$ cat src/rtl/seg_scan_pkg.sv
// Shared types for the multiplexed 8-digit segment scanner.
// Optional feature macro used by this slice: SEG_SCAN_BRIGHTNESS_EN.
package seg_scan_pkg;

  localparam int NUM_DIGITS = 8;

  typedef logic [7:0] seg_pat_t;

  typedef enum logic [1:0] {
    SLOT_BLANK,
    SLOT_DRIVE,
    SLOT_OFF
  } slot_state_t;

  // Phase of a slot for a given tick position and drive-window length.
  function automatic slot_state_t slot_decode(input int unsigned tick,
                                              input int unsigned blank,
                                              input int unsigned on);
    if (tick < blank) begin
      return SLOT_BLANK;
    end else if (tick < blank + on) begin
      return SLOT_DRIVE;
    end else begin
      return SLOT_OFF;
    end
  endfunction

endpackage

$ cat src/rtl/seg_scan_timer.sv
// Slot tick counter and digit index for the segment scanner.
// tick runs 0..DIGIT_TICKS-1; idx advances on every tick wrap.
module seg_scan_timer #(
  parameter int DIGIT_TICKS = 50000,
  parameter int TICK_W      = 16
) (
  input  logic              clk,
  input  logic              rst_n,
  output logic              slot_wrap,
  output logic              frame_wrap,
  output logic [TICK_W-1:0] tick,
  output logic [2:0]        idx
);

  logic [TICK_W-1:0] tick_reg;
  logic [TICK_W-1:0] tick_next;
  logic [2:0]        idx_reg;
  logic [2:0]        idx_next;

  always_comb begin
    slot_wrap  = (tick_reg == TICK_W'(DIGIT_TICKS - 1));
    frame_wrap = slot_wrap && (idx_reg == 3'd7);
    tick_next  = slot_wrap ? '0 : tick_reg + TICK_W'(1);
    idx_next   = slot_wrap ? idx_reg + 3'd1 : idx_reg;
  end

  always_ff @(posedge clk or negedge rst_n) begin
    if (!rst_n) begin
      tick_reg <= '0;
      idx_reg  <= '0;
    end else begin
      tick_reg <= tick_next;
      idx_reg  <= idx_next;
    end
  end

  assign tick = tick_reg;
  assign idx  = idx_reg;

endmodule

$ cat src/rtl/seg_scan_driver.sv
// Time-multiplexes eight latched segment patterns onto one bus with one-hot digit enables.
// Define SEG_SCAN_BRIGHTNESS_EN to add the bright port and a scaled drive window.
module seg_scan_driver #(
  parameter int DIGIT_TICKS = 50000,
  parameter int BLANK_TICKS = 500,
  parameter int ACTIVE_LOW  = 1
) (
  input  logic       clk,
  input  logic       rst_n,
  input  logic [7:0] led_a,
  input  logic [7:0] led_b,
  input  logic [7:0] led_c,
  input  logic [7:0] led_d,
  input  logic [7:0] led_e,
  input  logic [7:0] led_f,
  input  logic [7:0] led_g,
  input  logic [7:0] led_h,
  input  logic [7:0] seg_sel_out,
`ifdef SEG_SCAN_BRIGHTNESS_EN
  input  logic [2:0] bright,
`endif
  output logic [7:0] seg_n,
  output logic [7:0] dig_en_n,
  output logic [7:0] bank_sel,
  output logic       frame_start
);

  import seg_scan_pkg::*;

  localparam int       TICK_W  = (DIGIT_TICKS > 1) ? $clog2(DIGIT_TICKS) : 1;
  localparam int       WINDOW  = DIGIT_TICKS - BLANK_TICKS;
  localparam seg_pat_t OFF_LVL = (ACTIVE_LOW != 0) ? 8'hFF : 8'h00;
`ifdef SEG_SCAN_BRIGHTNESS_EN
  localparam int unsigned RST_ON = 32'(WINDOW) >> 3;
`else
  localparam int unsigned RST_ON = 32'(WINDOW);
`endif
  localparam slot_state_t RST_STATE = slot_decode(32'd0, 32'(BLANK_TICKS), RST_ON);

  if (BLANK_TICKS >= DIGIT_TICKS || DIGIT_TICKS < 2) begin : g_bad_params
    $error("seg_scan_driver: need DIGIT_TICKS >= 2 and BLANK_TICKS < DIGIT_TICKS");
  end

  logic              slot_wrap;
  logic              frame_wrap;
  logic [TICK_W-1:0] tick;
  logic [TICK_W-1:0] tick_next;
  logic [2:0]        idx;

  seg_scan_timer #(
    .DIGIT_TICKS (DIGIT_TICKS),
    .TICK_W      (TICK_W)
  ) u_timer (
    .clk        (clk),
    .rst_n      (rst_n),
    .slot_wrap  (slot_wrap),
    .frame_wrap (frame_wrap),
    .tick       (tick),
    .idx        (idx)
  );

  assign tick_next = slot_wrap ? '0 : tick + TICK_W'(1);

  seg_pat_t    led_in [NUM_DIGITS];
  seg_pat_t    snap_reg [NUM_DIGITS];
  seg_pat_t    sel_snap_reg;
  logic        first_reg;
  logic        snap_load;
  slot_state_t state_reg;
  slot_state_t state_next;
  seg_pat_t    seg_reg, seg_next;
  seg_pat_t    dig_reg, dig_next;
  seg_pat_t    bank_reg, bank_next;
  logic        fs_reg, fs_next;
  logic [7:0]  dig_onehot;
  int unsigned on_next;

  assign led_in[0] = led_a;
  assign led_in[1] = led_b;
  assign led_in[2] = led_c;
  assign led_in[3] = led_d;
  assign led_in[4] = led_e;
  assign led_in[5] = led_f;
  assign led_in[6] = led_g;
  assign led_in[7] = led_h;

  // The leftmost digit (idx 0) owns the MSB of the enable bus.
  for (genvar gi = 0; gi < NUM_DIGITS; gi++) begin : g_dig
    assign dig_onehot[gi] = (idx == 3'(NUM_DIGITS - 1 - gi));
  end

  // Capture once right after reset and again as the last slot of a frame ends.
  assign snap_load = first_reg | frame_wrap;

`ifdef SEG_SCAN_BRIGHTNESS_EN
  logic [2:0] bright_snap_reg;
  logic [2:0] bright_snap_next;

  assign bright_snap_next = snap_load ? bright : bright_snap_reg;
  assign on_next = (32'(WINDOW) * (32'(bright_snap_next) + 32'd1)) >> 3;

  always_ff @(posedge clk or negedge rst_n) begin
    if (!rst_n) begin
      bright_snap_reg <= '0;
    end else begin
      bright_snap_reg <= bright_snap_next;
    end
  end
`else
  assign on_next = 32'(WINDOW);
`endif

  function automatic seg_pat_t to_pins(input seg_pat_t v);
    return (ACTIVE_LOW != 0) ? ~v : v;
  endfunction

  // state_reg always describes the tick currently held by the timer.
  always_comb begin
    state_next = slot_decode(32'(tick_next), 32'(BLANK_TICKS), on_next);
    seg_next   = OFF_LVL;
    dig_next   = OFF_LVL;
    fs_next    = (tick == '0) && (idx == 3'd0);
    bank_next  = bank_reg;
    case (state_reg)
      SLOT_DRIVE: begin
        seg_next = to_pins(snap_reg[idx]);
        dig_next = to_pins(dig_onehot);
      end
      default: begin
      end
    endcase
    if (fs_next) begin
      bank_next = first_reg ? seg_sel_out : sel_snap_reg;
    end
  end

  always_ff @(posedge clk or negedge rst_n) begin
    if (!rst_n) begin
      first_reg    <= 1'b1;
      state_reg    <= RST_STATE;
      sel_snap_reg <= '0;
      seg_reg      <= OFF_LVL;
      dig_reg      <= OFF_LVL;
      bank_reg     <= '0;
      fs_reg       <= 1'b0;
      for (int i = 0; i < NUM_DIGITS; i++) begin
        snap_reg[i] <= '0;
      end
    end else begin
      first_reg <= 1'b0;
      state_reg <= state_next;
      seg_reg   <= seg_next;
      dig_reg   <= dig_next;
      bank_reg  <= bank_next;
      fs_reg    <= fs_next;
      if (snap_load) begin
        sel_snap_reg <= seg_sel_out;
        for (int i = 0; i < NUM_DIGITS; i++) begin
          snap_reg[i] <= led_in[i];
        end
      end
    end
  end

  assign seg_n       = seg_reg;
  assign dig_en_n    = dig_reg;
  assign bank_sel    = bank_reg;
  assign frame_start = fs_reg;

endmodule

$ cat config.mk
export PLATFORM = asap7
export DESIGN_NAME = seg_scan_driver
export DESIGN_NICKNAME = d
export VERILOG_FILES = /design/src/rtl/seg_scan_pkg.sv /design/src/rtl/seg_scan_timer.sv /design/src/rtl/seg_scan_driver.sv
export SDC_FILE = /design/constraint.sdc
export NUM_CORES = 1
export LEC_CHECK = 0
export BUFFER_PORTS_ARGS = -buffer_cell BUFx2_ASAP7_75t_R
export CORE_ASPECT_RATIO = 0.8
export CORE_UTILIZATION = 40
export CORNER = TC
export DETAILED_ROUTE_END_ITERATION = 8
export PLACE_DENSITY_LB_ADDON = 0.1
export SYNTH_ARGS = -nofsm -noshare
export SYNTH_HDL_FRONTEND = slang
export SYNTH_SLANG_ARGS = --single-unit
$ cat constraint.sdc
# times in ps, capacitances in fF
create_clock -name clk -period 520 [get_ports clk]
set_clock_uncertainty 10 [all_clocks]
set_input_delay 104 -clock clk [delete_from_list [all_inputs] [get_ports clk]]
set_output_delay 104 -clock clk [all_outputs]
set_load 5 [all_outputs]
$ cat asap7_excerpts/config.mk
# From asap7/config.mk (excerpt)
# A value set with ?= is a default, which the design's own settings replace.
export DONT_USE_CELLS          = *x1p*_ASAP7* *xp*_ASAP7*
export DONT_USE_CELLS          += SDF* ICG*
export IO_PLACER_H             ?= M4
export IO_PLACER_V             ?= M5
export PLACE_DENSITY ?= 0.60
export MIN_ROUTING_LAYER       ?= M2
export MIN_CLK_ROUTING_LAYER   ?= M4
export MAX_ROUTING_LAYER       ?= M7
$ cat asap7_excerpts/tech.lef
# From asap7/lef/asap7_tech_1x_201209.lef (excerpt)
LAYER M2
  TYPE ROUTING ;
  DIRECTION HORIZONTAL ;
  WIDTH 0.018 ;
  PITCH 0.045 0.036 ;
END M2
LAYER M3
  TYPE ROUTING ;
  DIRECTION VERTICAL ;
  PITCH 0.036 ;
  WIDTH 0.018 ;
END M3
LAYER M4
  TYPE ROUTING ;
  DIRECTION HORIZONTAL ;
  PITCH 0.048 ;
  WIDTH 0.024 ;
END M4
LAYER M5
  TYPE ROUTING ;
  DIRECTION VERTICAL ;
  PITCH 0.048 ;
  WIDTH 0.024 ;
END M5
LAYER M6
  TYPE ROUTING ;
  DIRECTION HORIZONTAL ;
  PITCH 0.064 ;
  WIDTH 0.032 ;
END M6
LAYER M7
  TYPE ROUTING ;
  DIRECTION VERTICAL ;
  PITCH 0.064 ;
  WIDTH 0.032 ;
  TYPE ROUTING ;
  DIRECTION VERTICAL ;
END M7
# From asap7/lef/asap7sc7p5t_28_R_1x_220121a.lef (excerpt)
SITE asap7sc7p5t
  CLASS CORE ;
  SIZE 0.054 BY 0.270 ;
END asap7sc7p5t
$ cat asap7_excerpts/setRC.tcl
# From asap7/setRC.tcl (excerpt)
# kohm/um and fF/um, for estimates until the routed wires are extracted.
set_layer_rc -layer M2 -resistance 4.62311E-02 -capacitance 1.84542E-01
set_layer_rc -layer M3 -resistance 3.63251E-02 -capacitance 1.53955E-01
set_layer_rc -layer M4 -resistance 2.03083E-02 -capacitance 1.89434E-01
set_layer_rc -layer M5 -resistance 1.93005E-02 -capacitance 1.71593E-01
set_layer_rc -layer M6 -resistance 1.18619E-02 -capacitance 1.76146E-01
set_layer_rc -layer M7 -resistance 1.25311E-02 -capacitance 1.47030E-01
set_wire_rc -signal -resistance 3.23151E-02 -capacitance 1.73323E-01
set_wire_rc -clock -resistance 5.13971E-02 -capacitance 1.44549E-01
$ cat asap7_excerpts/cells.lib
/* Excerpt of the cell library that the flow read, with its values unchanged. It holds, for a
   selection of cell families, the type with the most instances after synthesis of the first run.
   Some cells of the worst setup path after synthesis of the first run are included. Some of that
   path's arcs have their delay table, in full. Further tables are examples, with their first few
   index points only. All files have the units and conditions of the first. Everything else is left
   out. */
/* asap7/lib/NLDM/asap7sc7p5t_AO_RVT_TT_nldm_211120.lib.gz */
library (asap7sc7p5t_AO_RVT_TT_nldm_211120) {
  delay_model : table_lookup;
  capacitive_load_unit (1,ff);
  leakage_power_unit : "1pW";
  time_unit : "1ps";
  voltage_unit : "1V";
  input_threshold_pct_fall : 50;
  input_threshold_pct_rise : 50;
  nom_temperature : 25;
  nom_voltage : 0.7;
  output_threshold_pct_fall : 50;
  output_threshold_pct_rise : 50;
  slew_lower_threshold_pct_fall : 10;
  slew_lower_threshold_pct_rise : 10;
  slew_upper_threshold_pct_fall : 90;
  slew_upper_threshold_pct_rise : 90;
  operating_conditions (PVT_0P7V_25C) {
    process : 1;
    temperature : 25;
    voltage : 0.7;
  }
  cell (AO21x1_ASAP7_75t_R) {
    area : 0.08748;
    leakage_power () {
      value : 121.333;
    }
    pin (Y) {
      direction : output;
      function : "(A1 * A2) + (B)";
      max_capacitance : 46.08;
    }
    pin (A1) {
      direction : input;
      capacitance : 0.556025;
      rise_capacitance : 0.556025;
      fall_capacitance : 0.547479;
    }
    pin (A2) {
      direction : input;
      capacitance : 0.57002;
      rise_capacitance : 0.57002;
      fall_capacitance : 0.56961;
    }
    pin (B) {
      direction : input;
      capacitance : 0.570737;
      rise_capacitance : 0.56451;
      fall_capacitance : 0.570737;
    }
  }
}
/* asap7/lib/NLDM/asap7sc7p5t_INVBUF_RVT_TT_nldm_220122.lib.gz */
library (asap7sc7p5t_INVBUF_RVT_TT_nldm_211120) {
  cell (INVx1_ASAP7_75t_R) {
    area : 0.04374;
    leakage_power () {
      value : 51.1588;
    }
    pin (Y) {
      direction : output;
      function : "!A";
      max_capacitance : 46.08;
    }
    pin (A) {
      direction : input;
      capacitance : 0.619928;
      rise_capacitance : 0.619928;
      fall_capacitance : 0.619647;
    }
  }
}
/* asap7/lib/NLDM/asap7sc7p5t_SEQ_RVT_TT_nldm_220123.lib */
library (asap7sc7p5t_SEQ_RVT_TT_nldm_220123) {
  lu_table_template (delay_template_7x7) {
    variable_1 : input_net_transition;
    variable_2 : total_output_net_capacitance;
  }
  power_lut_template (passive_power_template_7x1) {
    variable_1 : input_transition_time;
  }
  cell (DFFASRHQNx1_ASAP7_75t_R) {
    area : 0.37908;
    leakage_power () {
      value : 288.555;
    }
    pin (QN) {
      direction : output;
      function : "IQN";
      max_capacitance : 46.08;
      timing () {
        related_pin : "CLK";
        timing_sense : non_unate;
        timing_type : rising_edge;
        cell_fall (delay_template_7x7) {
          index_1 ("5, 10, 20, 40, 80, 160, 320");
          index_2 ("0.72, 1.44, 2.88, 5.76, 11.52, 23.04, 46.08");
          values ( \
            "52.3163, 58.133, 67.2161, 80.6453, 102.26, 141.037, 216.121", \
            "54.0278, 59.8579, 68.9454, 82.3745, 103.994, 142.767, 217.848", \
            "57.3852, 63.2169, 72.3062, 85.7377, 107.359, 146.133, 221.215", \
            "63.0432, 68.8819, 77.9739, 91.4094, 113.046, 151.79, 226.828", \
            "71.2421, 77.1001, 86.1947, 99.6339, 121.274, 160.028, 235.072", \
            "82.509, 88.3227, 97.4044, 110.844, 132.466, 171.227, 246.26", \
            "97.6352, 103.419, 112.47, 125.896, 147.549, 186.348, 261.403" \
          );
        }
      }
    }
    pin (CLK) {
      direction : input;
      capacitance : 0.462899;
      rise_capacitance : 0.462899;
      fall_capacitance : 0.461096;
      internal_power () {
        when : "(!D * !RESETN * !SETN * !QN)";
        rise_power (passive_power_template_7x1) {
          index_1 ("5, 10");
          values ( \
            "0.267014, 0.264108" \
          );
        }
      }
    }
    pin (D) {
      direction : input;
      capacitance : 0.561679;
      rise_capacitance : 0.561679;
      fall_capacitance : 0.558755;
    }
    pin (RESETN) {
      direction : input;
      capacitance : 0.73979;
      rise_capacitance : 0.73979;
      fall_capacitance : 0.737324;
    }
    pin (SETN) {
      direction : input;
      capacitance : 1.07945;
      rise_capacitance : 1.07724;
      fall_capacitance : 1.07945;
    }
    ff (IQN,IQNN) {
      clear : "!SETN";
      clocked_on : "CLK";
      next_state : "!D";
      preset : "!RESETN";
    }
  }
}
/* asap7/lib/NLDM/asap7sc7p5t_SIMPLE_RVT_TT_nldm_211120.lib.gz */
library (asap7sc7p5t_SIMPLE_RVT_TT_nldm_211120) {
  lu_table_template (delay_template_7x7_x1) {
    variable_1 : input_net_transition;
    variable_2 : total_output_net_capacitance;
  }
  cell (NAND2x1_ASAP7_75t_R) {
    area : 0.08748;
    leakage_power () {
      value : 91.2355;
    }
    pin (Y) {
      direction : output;
      function : "(!A) + (!B)";
      max_capacitance : 46.08;
    }
    pin (A) {
      direction : input;
      capacitance : 0.990183;
      rise_capacitance : 0.990183;
      fall_capacitance : 0.953971;
    }
    pin (B) {
      direction : input;
      capacitance : 0.990331;
      rise_capacitance : 0.988843;
      fall_capacitance : 0.990331;
    }
  }
  cell (NOR2x1_ASAP7_75t_R) {
    area : 0.08748;
    leakage_power () {
      value : 82.0628;
    }
    pin (Y) {
      direction : output;
      function : "(!A * !B)";
      max_capacitance : 46.08;
    }
    pin (A) {
      direction : input;
      capacitance : 1.00136;
      rise_capacitance : 0.963743;
      fall_capacitance : 1.00136;
    }
    pin (B) {
      direction : input;
      capacitance : 1.01718;
      rise_capacitance : 1.01718;
      fall_capacitance : 1.01471;
    }
  }
  cell (OR4x2_ASAP7_75t_R) {
    area : 0.11664;
    pin (Y) {
      direction : output;
      function : "(A) + (B) + (C) + (D)";
      max_capacitance : 92.16;
      timing () {
        related_pin : "B";
        timing_sense : positive_unate;
        timing_type : combinational;
        cell_fall (delay_template_7x7_x1) {
          index_1 ("5, 10, 20, 40, 80, 160, 320");
          index_2 ("1.44, 2.88, 5.76, 11.52, 23.04, 46.08, 92.16");
          values ( \
            "43.1085, 47.8234, 55.2315, 67.2003, 87.857, 126.236, 201.376", \
            "44.1778, 48.8869, 56.2745, 68.2831, 88.9584, 127.305, 202.46", \
            "46.3221, 51.0314, 58.4394, 70.4482, 91.1228, 129.491, 204.631", \
            "51.0508, 55.7372, 63.1759, 75.1788, 95.8553, 134.223, 209.364", \
            "59.5007, 64.3237, 71.7995, 83.9042, 104.627, 142.949, 218.109", \
            "72.8647, 77.8764, 85.657, 97.9835, 119.124, 157.907, 233.111", \
            "93.4562, 98.8641, 107.138, 119.927, 141.388, 180.28, 255.974" \
          );
        }
      }
    }
    pin (A) {
      direction : input;
      capacitance : 0.594252;
      rise_capacitance : 0.594252;
      fall_capacitance : 0.593237;
    }
    pin (B) {
      direction : input;
      capacitance : 0.551577;
      rise_capacitance : 0.539858;
      fall_capacitance : 0.551577;
    }
    pin (C) {
      direction : input;
      capacitance : 0.548324;
      rise_capacitance : 0.536945;
      fall_capacitance : 0.548324;
    }
    pin (D) {
      direction : input;
      capacitance : 0.565738;
      rise_capacitance : 0.553435;
      fall_capacitance : 0.565738;
    }
  }
}
-- Word-level counts from Yosys, hierarchy flattened
Index checks and enable logic that the tools add are counted.
Widths: inputs -> output; s select.
- register bits: 119
- bits of input ports: 74
- word-level logic and storage cells: 48
- output and inout bits: 25
- bitwise gates (word level): 4
- eq/ne operators: 9
- reduce and logical (&&, ||, !) cells: 4
- mux-type cells: 9
- add/subtract/negate cells: 2
- order comparisons: 3
- operator list (cell ; count):
    $mux 8 ; 5
    $bmux 8 s3 ; 1
    $add 16x1->16 const B ; 1
    $eq 16x16->1 const B ; 1
    $logic_not 16->1 ; 1
    $lt 16x16->1 const B ; 1
    $lt 16x9->1 const B ; 1
    $mux 16 ; 1
    $not 8->8 ; 2
    $eq 3x3->1 const B ; 4
    $eq 3x2->1 const B ; 2
    $ge 4x4->1 const B ; 1
    $mux 2 ; 2
    $not 3->4 ; 1
    $add 3x1->3 const B ; 1
    $eq 3x1->1 const B ; 1
    $logic_not 3->1 ; 1
    $eq 2x1->1 const B ; 1
    $logic_and 1x1->1 ; 2
    $or 1x1->1 ; 1

-- Longest topological paths before layout
Gate-level depths: netlist of the first run.
- depth after elaboration: 6
- depth in mapped cells: 9
- mapped depth without buffers: 6

-- Cells and area by module
From an unflattened synthesis of the first run, not the netlist that was laid out.
- cell total of the unflattened synthesis: 607
- area, all modules: 86.620 sq um
- by module, submodules not included (module ; cells each ; area each (sq um) ; times used ; seq. area each (sq um)):
    seg_scan_driver ; 517 ; 72.900 ; 1 ; 37.908
    seg_scan_timer ; 90 ; 13.720 ; 1 ; 7.203

-- Worst setup path before layout of the first run
OpenSTA, ideal clock, no wires.
- kind: reg-to-reg
- start: reg u_timer.tick_reg[0], in the netlist u_timer.tick[0]
- end: reg state_reg[0]
- clock period less this slack: 351.4 ps
- setup slack: 168.6 ps
- arrival: 322.6 ps
- required time: 491.2 ps
- path buffers: 2
- cell stages (with the launch flop): 9
- setup time: 18.8 ps
- cell sequence: DFFASRHQNx1 > OR4x2 > BUFx6f > OR4x2 > OR3x2 > AND3x1 > BUFx6f > NAND3x1 > OA21x2
- word-level cells in the longest chain between the ends: 5
- elaborated cells on any way between the ends: 7
- those cells by class: 1 x add/sub; 2 x order compare; 1 x eq/ne; 3 x mux
- ends and longest elaborated chain (what ; RTL line ; text):
    start: declaration ; seg_scan_timer.sv:15 ; logic [TICK_W-1:0] tick_reg;
    start signal: assignment ; seg_scan_timer.sv:32 ; tick_reg <= tick_next;
    $add 16x1->16 or $eq 16x16->1 (tied branches) ; seg_scan_driver.sv:62, seg_scan_timer.sv:21 ;
    $mux 16 * ; seg_scan_driver.sv:62 ; assign tick_next = slot_wrap ? '0 : tick + TICK_W'(1);
    via tick_next[14] ; seg_scan_driver.sv:47 ; logic [TICK_W-1:0] tick_next;
    $lt 16x16->1 ; seg_scan_pkg.sv:21 ; end else if (tick < blank + on) begin
    $mux 2 ; seg_scan_pkg.sv:21 ;
    $mux 2 * ; seg_scan_pkg.sv:19 ; if (tick < blank) begin
    via state_next[0] ; seg_scan_driver.sv:70 ; slot_state_t state_next;
    end signal: assignment ; seg_scan_driver.sv:151 ; state_reg <= state_next;
    end: declaration ; seg_scan_driver.sv:69 ; slot_state_t state_reg;
The timed path passes the listed nets; every way through them passes the cells marked *.
A chain may end at the register's enable or synchronous reset.

-- Worst setup path in the final report of the first run
- start: reg u_timer.tick_reg[0], in the netlist u_timer.tick[0]
- end: reg snap_reg[28] (netlist bit)
- word-level cells in the longest chain between the ends: 3
- ends and longest elaborated chain (what ; RTL line ; text):
    $eq 16x16->1 ; seg_scan_timer.sv:21 ; slot_wrap = (tick_reg == TICK_W'(DIGIT_TICKS - 1));
    $logic_and 1x1->1 ; seg_scan_timer.sv:22 ; frame_wrap = slot_wrap && (idx_reg == 3'd7);
    $or 1x1->1 ; seg_scan_driver.sv:93 ; assign snap_load = first_reg | frame_wrap;
    end signal: indexed assignment ; seg_scan_driver.sv:159 ; snap_reg[i] <= led_in[i];
    end: declaration ; seg_scan_driver.sv:65 ; seg_pat_t snap_reg [NUM_DIGITS];
No other way between the ends.

-- Use of the excerpt's cells after synthesis of the first run
- instances and area (library cell ; count ; area (sq um)):
    DFFASRHQNx1 ; 119 ; 45.111
    AO21x1 ; 98 ; 8.573
    NOR2x1 ; 76 ; 6.648
    INVx1 ; 56 ; 2.449
    NAND2x1 ; 26 ; 2.274
    OR4x2 ; 2 ; 0.233
    types not in the excerpt (25) ; 184 ; 19.041
    all cells ; 561 ; 84.331

-- Slew, load and delay along the worst setup path after synthesis of the first run
OpenSTA, ideal clock, no wires.
- kind: reg-to-reg
- clock arrival at the launching flip-flop: 0.0 ps
- arc by arc (library cell ; arc ; edge in and out ; input transition (ps) ; output load (fF) ; cell delay (ps)):
    DFFASRHQNx1 ; CLK -> QN ; rise -> fall ; 0.0 ; 3.70 ; 69.3
    OR4x2 ; D -> Y ; fall -> fall ; 43.4 ; 2.28 ; 54.9
    BUFx6f ; A -> Y ; fall -> fall ; 20.4 ; 7.89 ; 25.0
    OR4x2 ; B -> Y ; fall -> fall ; 13.8 ; 4.62 ; 54.2
    OR3x2 ; B -> Y ; fall -> fall ; 28.7 ; 2.98 ; 44.3
    AND3x1 ; A -> Y ; fall -> fall ; 20.1 ; 1.20 ; 20.8
    BUFx6f ; A -> Y ; fall -> fall ; 11.5 ; 2.41 ; 17.8
    NAND3x1 ; A -> Y ; fall -> rise ; 7.4 ; 1.19 ; 12.6
    OA21x2 ; B -> Y ; rise -> rise ; 23.4 ; 0.56 ; 23.7
- arrival: 322.6 ps
- required time: 491.2 ps
- setup slack: 168.6 ps

==> results of run 1 <==
-- cell usage in the layout, fill, tap and decap left out, types with 11 or more instances in the layout --
cell,count
INVx1,56
BUFx2,100
AO21x1,98
NAND2x1,26
OA211x2,17
AND3x1,11
OR2x2,26
OAI21x1,23
DFFASRHQNx1,119
TIEHIx1,119
OR3x1,16
NOR2x1,76
BUFx10,19
-- cell families after synthesis --
group	synth area share (%)
AO/OA/AOI/OAI	18.33
XOR/XNOR	2.092
buffers and inverters	6.501
flip-flops	53.49
other	0.1037
AND/OR/NAND/NOR	19.48
-- power breakdown --
| part | switching, uW | internal [uW] | leakage (uW) |
|---|---|---|---|
| Clock | 110 | 193 | 0.00752 |
| Combinational | 36.6 | 30.7 | 0.0442 |
| Sequential | 13.5 | 222 | 0.0206 |
-- layout make-up --
type	instances	area (sq um)	share of cell area, %
clock buffers	27	4.899	4.782
multi-input cells	348	33.65	32.84
flip-flops and latches	119	45.11	44.03
well taps	94	2.741	2.675
repair buffers	106	7.975	7.784
inverters	56	2.449	2.391
tie cells	120	5.249	5.123
clock inverters	5	0.3791	0.3700
-- worst max-delay path, cell delays in order (launching register included) --
cell and delay, ps:
DFFASRHQNx1 76, OR4x2 73, OR2x2 35, OR5x1 53
OAI21x1 24, BUFx6f 41, NOR2x1 29, AO21x1 27
-- metal layers --
layer / GRT usage, % / vias to the layer above / wire length [microns]
M7: 0 / - / 0
M6: 0 / 0 / 0
M5: 2.391 / 0 / 58
M4: 3.020 / 64 / 150
M3: 13.52 / 282 / 763
M2: 19.58 / 3185 / 735
M1: - / 2134 / -
-- final timing paths --
check                                start              end  slack, ps
setup / recovery           u_timer.tick[0]     snap_reg[28]         94
hold / removal                    led_d[0]     snap_reg[32]         29
setup reg to reg           u_timer.tick[0]     snap_reg[28]         94
hold reg to reg            u_timer.tick[0]  u_timer.tick[0]         51
max in group asynchronous            rst_n     snap_reg[31]        329
min in group asynchronous            rst_n     snap_reg[36]         34
-- stage by stage --
stage / util, % / std cells / power, uW / setup WS [ps]
floorplan: - / 679 / 286.1 / 168.6
global placement: 47.27 / 843 / 306.2 / 124.0
detailed placement: 47.27 / 843 / 306.8 / 119.2
CTS: 49.84 / 875 / 610.8 / 115.8
global route: 49.84 / 875 / 625.4 / 87.23
finish: 49.84 / 875 / 605.9 / 94.10
==> metrics.txt, run 1 <==
Least-Margin Pin Slew=between 200 and 250 ps; CTS H-tree lvls=4; #FFs+latches synth=119; number of nets still failing antenna checks after routing=0; initial drt markers=167; Final setup viols=0; Yosys cell types=31; Starting Density=between 40 and 50%; f_max=2348 MHz; IO buf count=between 90 and 100; Synth top cells by count=DFFASRHQNx1 (119), AO21x1 (98), NOR2x1 (76); Top-Level Pins=99; Cell Area, Placed=97.18 sq um; Setup CP Type=reg2reg; cell taking the most area after synthesis=DFFASRHQNx1; final wirelength=between 1500 and 2000 microns; Mapped Avg Cell Area=~0.15 sq um; status=completed; worst hold stages=2; Fin. Hold Viols=0; Sink Count=119; max-cap viol count=0; post-DP HPWL=between 1000 and 1500 microns; Die H=14.99 microns; largest net degree at the start of global routing=77; hold_buf cts=0; GRT overflow=0; Routed WL per cell=approximately 2.0 microns; Clock Root Buffer=BUFx4; DIE WIDTH=approximately 18 microns; Post-synth ARST share=100.0%; Setup TNS=0 ps; worst vdd ir=roughly 0.0034 V; Crit path arrival time=about 500 ps; Placer Congestion=approximately 0.55; Clock transition at path regs=around 14 ps; Synth area leaders=DFFASRHQNx1 (53%), AO21x1 (10%), NOR2x1 (7.9%); Seq/Total Area, Yosys=53.49%; GR Util All Layers=7.742%; Die ar.=273.2 sq um; Relative slew margins=between 30% and 40%; Syn Std Cell Area=about 84 sq um; R2R depth=7; Detailed Routing Iterations Pass 1=3; WHS=roughly 29 ps; vias per cell=~6.5; post-synth top area share=53.49%; synth warn=1; Worst Path Required=586 ps; count leader, synth=DFFASRHQNx1; Tmin final=about 430 ps; design area=roughly 100 sq um; Setup crit end kind=flop; cells after synthesis=between 500 and 600; crit path max fanout=~70; leakage power figure=around 0.072 uW; FILL cells=~1100; routed vias=around 5700; Layout Nets=about 840; CTS-repair resized insts=0; worst skew pair latency=roughly 85 ps; dominant synthesized flop cell=DFFASRHQNx1; area delta synth->final=21.49%; Core Box Area=205.6 sq um; RSZ-0062 raised after global routing=false; global-route wire length before repair=2679 microns; Critical Path Start Type=flop; max reg flops=64; ant diodes=0; Bufs on Longest Clock Path=2; Power Density=between 5000 and 6000 nW/um^2; vias in the first global route=about 5300; Final period util=between 80% and 90%; CTS tree=done; TritonCTS buffer count=17; row count=47; max-slew violation count=0; Post-CTS Setup Bufs=0; worst hold path class=in2reg; DRC=0; layout cell share with drive strength beyond 1=around 28%
Power figures use the tool's default switching activity.
==> run 2: changes to the inputs <==
clock period = 380 ps   (was 520 ps; I/O delays follow)
==> run 2 against run 1 <==
  * Design area is 4.1% higher
  * Cell count increased by 5.0%
  * Via count is 4.7% higher
  * Setup slack worse by 83 ps
  * Critical path depth did not move
  * Die area did not move
  * Sequential share of layout area down 1.7 points
  * First-iteration DRC count decreased by 13%
  * Count of clock-buffer cells in the layout unchanged
  * Global-route usage grew 0.41 points
  * Fmax grew 16%
  * Routed wire length up 4.3%
  * Critical endpoint is now snap_reg[31]
==> metrics.txt, run 2 (synthesis results as in run 1) <==
R2R depth=7 (unchanged); status=completed (unchanged); max-cap viol count=0 (unchanged); Setup TNS=0 ps (unchanged); CTS tree=done (unchanged); global-route wire length before repair=2814 microns (was 2679 microns); Setup CP Type=reg2reg (unchanged); Reg-to-Reg Start=u_timer.tick[2] (was u_timer.tick[0]); row count=47 (unchanged); final wirelength=1782 microns (was 1708 microns); RSZ-0062 raised after global routing=false (unchanged); DRC=0 (unchanged); largest net degree at the start of global routing=65 (was 77); Relative slew margins=46.85% (was 32.49%); Final period util=96.97% (was 81.90%); vias per cell=6.455 (was 6.474); f_max=2714 MHz (was 2348 MHz); Util after Layout=51.86% (was 49.84%); Fin. Hold Viols=0 (unchanged); Finished Layout Cells=919 (was 875); leakage power figure=0.07817 uW (was 0.07232 uW); worst hold path class=in2reg (unchanged); Final setup viols=0 (unchanged); Layout Nets=887 (was 842); GRT overflow=0 (unchanged); area delta synth->final=26.42% (was 21.49%); layout cell share with drive strength beyond 1=31.52% (was 27.66%); crit path max fanout=64 (was 68); worst skew pair latency=83 ps (was 85 ps); Routed WL per cell=1.939 microns (was 1.952 microns); Core Box Area=205.6 sq um (unchanged); GR Util All Layers=8.153% (was 7.742%); IO buf count=98 (unchanged); initial drt markers=146 (was 167); Starting Density=41.02% (unchanged); most frequent cells in the layout=BUFx2 (127), DFFASRHQNx1 (119), TIEHIx1 (119), AO21x1 (98), NOR2x1 (76) (was DFFASRHQNx1 (119), TIEHIx1 (119), BUFx2 (100), AO21x1 (98), NOR2x1 (76)); routed vias=5932 (was 5665); Die ar.=273.2 sq um (unchanged); Worst R2R End=snap_reg[31] (was snap_reg[28]); ant diodes=0 (unchanged); M3 wire length=804 microns (was 763 microns); Power Density=7958 nW/um^2 (was 5914 nW/um^2); Sink Count=119 (unchanged); worst vdd ir=0.003593 V (was 0.003432 V); CP endpoint=snap_reg[31] (was snap_reg[28]); crit path from=u_timer.tick[2] (was u_timer.tick[0]); Least-Margin Pin Slew=170.1 ps (was 216.0 ps); max reg flops=64 (unchanged); Clock transition at path regs=15 ps (was 14 ps); post-DP HPWL=1272 microns (was 1197 microns); WL M2=743 microns (was 735 microns); CTS H-tree lvls=4 (unchanged); Cell Area, Placed=99.10 sq um (was 97.18 sq um); Die H=14.99 microns (unchanged); Top-Level Pins=99 (unchanged); reg-to-reg slack, setup=12 ps (was 94 ps); Setup crit end kind=flop (unchanged); number of nets still failing antenna checks after routing=0 (unchanged); DIE WIDTH=18.23 microns (unchanged); Placer Congestion=0.5487 (was 0.5510); FILL cells=1109 (was 1134); commonest non-fill, non-tap cell in the layout=BUFx2; Worst Path Required=444 ps (was 586 ps); Tmin final=368.5 ps (was 425.9 ps); max-slew violation count=0 (unchanged); M4 WL post-DR=176 microns (was 150 microns); Clock Root Buffer=BUFx4 (unchanged); Bufs on Longest Clock Path=2 (unchanged); TritonCTS buffer count=17 (unchanged); Detailed Routing Iterations Pass 1=3 (unchanged); Critical Path Start Type=flop (unchanged); Placed Instances=859 (was 843); design area=106.6 sq um (was 102.5 sq um); Power Total=848.4 uW (was 605.9 uW); vias in the first global route=5548 (was 5349); Crit path arrival time=432 ps (was 492 ps)
## run 2: cell type report
type	instances	area, sq um	share of cell area, %
Multi-Input combinational cell	348	33.65	31.56
Timing Repair Buffer	151	12.03	11.28
Tap cell	94	2.741	2.571
Sequential cell	119	45.11	42.31
Tie cell	120	5.249	4.923
Inverter	56	2.449	2.298
Clock buffer	27	5.059	4.746
Clock inverter	4	0.3208	0.3009
## run 2: how the worst min path moves through the flow
stage	end	from	depth (start not counted)
2_1_floorplan	dig_en_n[0]	rst_n	0
3_3_place_gp	bank_sel[2]	bank_sel[2]	2
3_5_place_dp	bank_sel[2]	bank_sel[2]	2
4_1_cts	snap_reg[42]	led_c[2]	2
5_1_grt	snap_reg[5]	led_h[5]	2
6_report	snap_reg[56]	led_a[0]	2
## run 2: what timing repair did
action | 4_1_cts | 5_1_grt
endpoints found under the hold margin | 0 | 29
gates resized for setup | 0 | 0
setup buffers | 0 | 1
hold buffers | 0 | 28
endpoints found under the setup margin | 0 | 1
## run 2: metal layers
metal  track usage [%]  part of all wire [%]
M2               20.92                    42
M3               14.22                    45
M4               3.078                   9.9
M5               2.332                   3.2
M6                   0                     0
M7                   0                     0
## run 2: through the flow
stage | worst slack [ps] | hold WS [ps]
detailed placement | 30.65 | 60.99
CTS | 27.31 | 1.306
global route | 2.249 | 0.03633
global placement | 35.41 | 60.14
finish | 11.52 | 3.788
floorplan | 28.64 | 39.33
## run 2: critical path, stage by stage, from the launching register on
cell,delay [ps]
DFFASRHQNx1,68
OR4x2,52
OR2x2,27
OR5x1,51
OAI21x1,28
BUFx24,37
NOR2x1,23
AO21x1,26
## run 2: where the power goes
part / switching, uW / leakage (uW) / internal, uW
clock network: 152 / 0.00778 / 274
registers: 17.6 / 0.0206 / 304
logic: 53.1 / 0.0498 / 48.4
==> run 3: changes to the inputs <==
==> constraint.sdc (replaced) <==
# times in ps, capacitances in fF
create_clock -name clk -period 380 [get_ports clk]
set_clock_uncertainty 10 [all_clocks]
set_input_delay 19 -clock clk [delete_from_list [all_inputs] [get_ports clk]]
set_output_delay 19 -clock clk [all_outputs]
set_load 5 [all_outputs]
==> run 3 against run 2 <==
  * Largest cell class unchanged
  * Fmax fell by 5.6%
  * Cell count is 29% higher
  * Sequential power about the same
  * Sequential share of layout area is 7.1 points lower
  * Non-clock buffer count up 269
  * The run now ends with negative setup slack unresolved
  * Critical path depth rose by 1
==> metrics.txt, run 3 (synthesis results as in run 1) <==
status=complete, but fails checks (was completed); failing checks=negative setup slack; routed vias=7121 (was 5932); vias per cell=5.994 (was 6.455); Placement Setup Slack=23.81 ps (was 30.65 ps); worst vdd ir=0.003648 V (was 0.003593 V); DRC=0 (unchanged); f_max=2561 MHz (was 2714 MHz); CTS H-tree lvls=4 (unchanged); Comb pwr share=17.6% (was 12.0%); leakage power figure=0.09990 uW (was 0.07817 uW); max-cap viol count=0 (unchanged); Starting Density=41.02% (unchanged); crit path max fanout=40 (was 64); switch share=26.25% (was 26.21%); Detailed Routing Iterations Pass 1=3 (unchanged); initial drt markers=184 (was 146); Final setup viols=16 (was 0); Setup CP Type=reg2reg (unchanged); FILL cells=1099 (was 1109); CTS tree=done (unchanged); TritonCTS buffer count=17 (unchanged); largest net degree at the start of global routing=81 (was 65); post-DP HPWL=1240 microns (was 1272 microns); Routed WL per cell=1.737 microns (was 1.939 microns); max reg flops=64 (unchanged); Worst Path Required=446 ps (was 444 ps); GR Util All Layers=8.683% (was 8.153%); GRT overflow=0 (unchanged); internal power=674.3 uW (was 626.0 uW); vias in the first global route=6322 (was 5548); RSZ-0062 raised after global routing=true (was false); Reg power frac=35.3% (was 37.9%); Die ar.=273.2 sq um (unchanged); Final period util=102.8% (was 96.97%); row count=47 (unchanged); Util after Layout=62.39% (was 51.86%); Crit path arrival time=457 ps (was 432 ps); layout cell share with drive strength beyond 1=49.27% (was 31.52%); ant diodes=0 (unchanged); Top-Level Pins=99 (unchanged); Power Density=7130 nW/um^2 (was 7958 nW/um^2); Least-Margin Pin Slew=185.9 ps (was 170.1 ps); IO buf count=98 (unchanged); final wirelength=2064 microns (was 1782 microns); Tmin final=390.5 ps (was 368.5 ps); worst skew pair latency=86 ps (was 83 ps); Power Total=914.4 uW (was 848.4 uW); Placer Congestion=0.5514 (was 0.5487); sw power=240.0 uW (was 222.4 uW); worst hold path class=in2async (was in2reg); Clock Root Buffer=BUFx4 (unchanged); area delta synth->final=52.09% (was 26.42%); Sink Count=119 (unchanged); Setup crit end kind=flop (unchanged); Fin. Hold Viols=0 (unchanged); clock power share=47.1% (was 50.1%); Critical Path Start Type=flop (unchanged); global-route wire length before repair=3051 microns (was 2814 microns); Layout Nets=1156 (was 887); Multi-input gate area=34.23 sq um (was 33.65 sq um); most frequent cells in the layout=BUFx2 (390), DFFASRHQNx1 (119), TIEHIx1 (119), AO21x1 (98), NOR2x1 (66) (was BUFx2 (127), DFFASRHQNx1 (119), TIEHIx1 (119), AO21x1 (98), NOR2x1 (76)); Relative slew margins=41.92% (was 46.85%); Clock transition at path regs=14 ps (was 15 ps); Final WS setup=-10.53 ps (was 11.52 ps); Core Box Area=205.6 sq um (unchanged); WHS=11.23 ps (was 3.788 ps); Bufs on Longest Clock Path=2 (unchanged); Setup TNS=-90.18 ps (was 0 ps); commonest non-fill, non-tap cell in the layout=BUFx2 (unchanged); number of nets still failing antenna checks after routing=0 (unchanged); DIE WIDTH=18.23 microns (unchanged); FF+latch area=45.11 sq um (unchanged); Die H=14.99 microns (unchanged); max-slew violation count=0 (unchanged)
[run 3: changes by cell type in the layout (fill, tap and decap cells not counted), sizes merged]
cell | before | now
BUF | 178 | 447
[run 3: routing by layer]
layer  vias up  track usage [%]  routed length [microns]
M1        2761                -                        -
M2        3881            21.41                      825
M3         411            15.88                      969
M4          68            2.889                      203
M5           0            2.804                       66
M6           0                0                        0
M7           -                0                        0
[run 3: power by group through the flow]
stage | combinational (uW) | clock [uW] | sequential, uW
floorplan | 66.4 | 0 | 325
global placement | 94.4 | 0 | 327
detailed placement | 95.4 | 0 | 327
CTS | 132 | 435 | 322
global route | 170 | 449 | 324
finish | 161 | 431 | 323
[run 3: critical path, cell delays in order, from the launching register on]
cell         delay [ps]
DFFASRHQNx1          72
OR4x2                49
OR2x2                26
OR5x1                55
OAI21x1              35
BUFx24               38
NOR2x1               22
AO21x1               25
BUFx2                19
[run 3: area by class of cell]
type / count / area share, %
tap: 94 / 2.137
timing repair buffer: 420 / 25.75
tie: 120 / 4.092
clock inverter: 4 / 0.2501
clock buffer: 27 / 4.001
multi-input combinational: 348 / 26.69
inverter: 56 / 1.910
sequential: 119 / 35.17
[run 3: final timing paths]
check                                   to  cells after the start  slack (ps)             from
max reg2reg                   snap_reg[59]                      8         -11  u_timer.tick[1]
min                           snap_reg[18]                      6          11            rst_n
max in group asynchronous      dig_en_n[2]                      6         236            rst_n
min in group clk           sel_snap_reg[0]                      6          13   seg_sel_out[0]
min reg2reg                    bank_sel[2]                      2          61      bank_sel[2]
max                           snap_reg[59]                      8         -11  u_timer.tick[1]
[run 3: metrics by stage]
step,cell area [sq um],cells
4_1_cts,117.1,1060
3_5_place_dp,98.63,851
2_1_floorplan,89.49,679
5_1_grt,128.3,1188
3_3_place_gp,98.63,851
6_report,128.3,1188
[run 3: repair_timing]
| action | in CTS | in global routing |
|---|---|---|
| endpoints found under the setup margin | 0 | 62 |
| setup buffers | 0 | 7 |
| hold buffers | 178 | 120 |
| gates resized for setup | 0 | 13 |
| endpoints found under the hold margin | 134 | 73 |
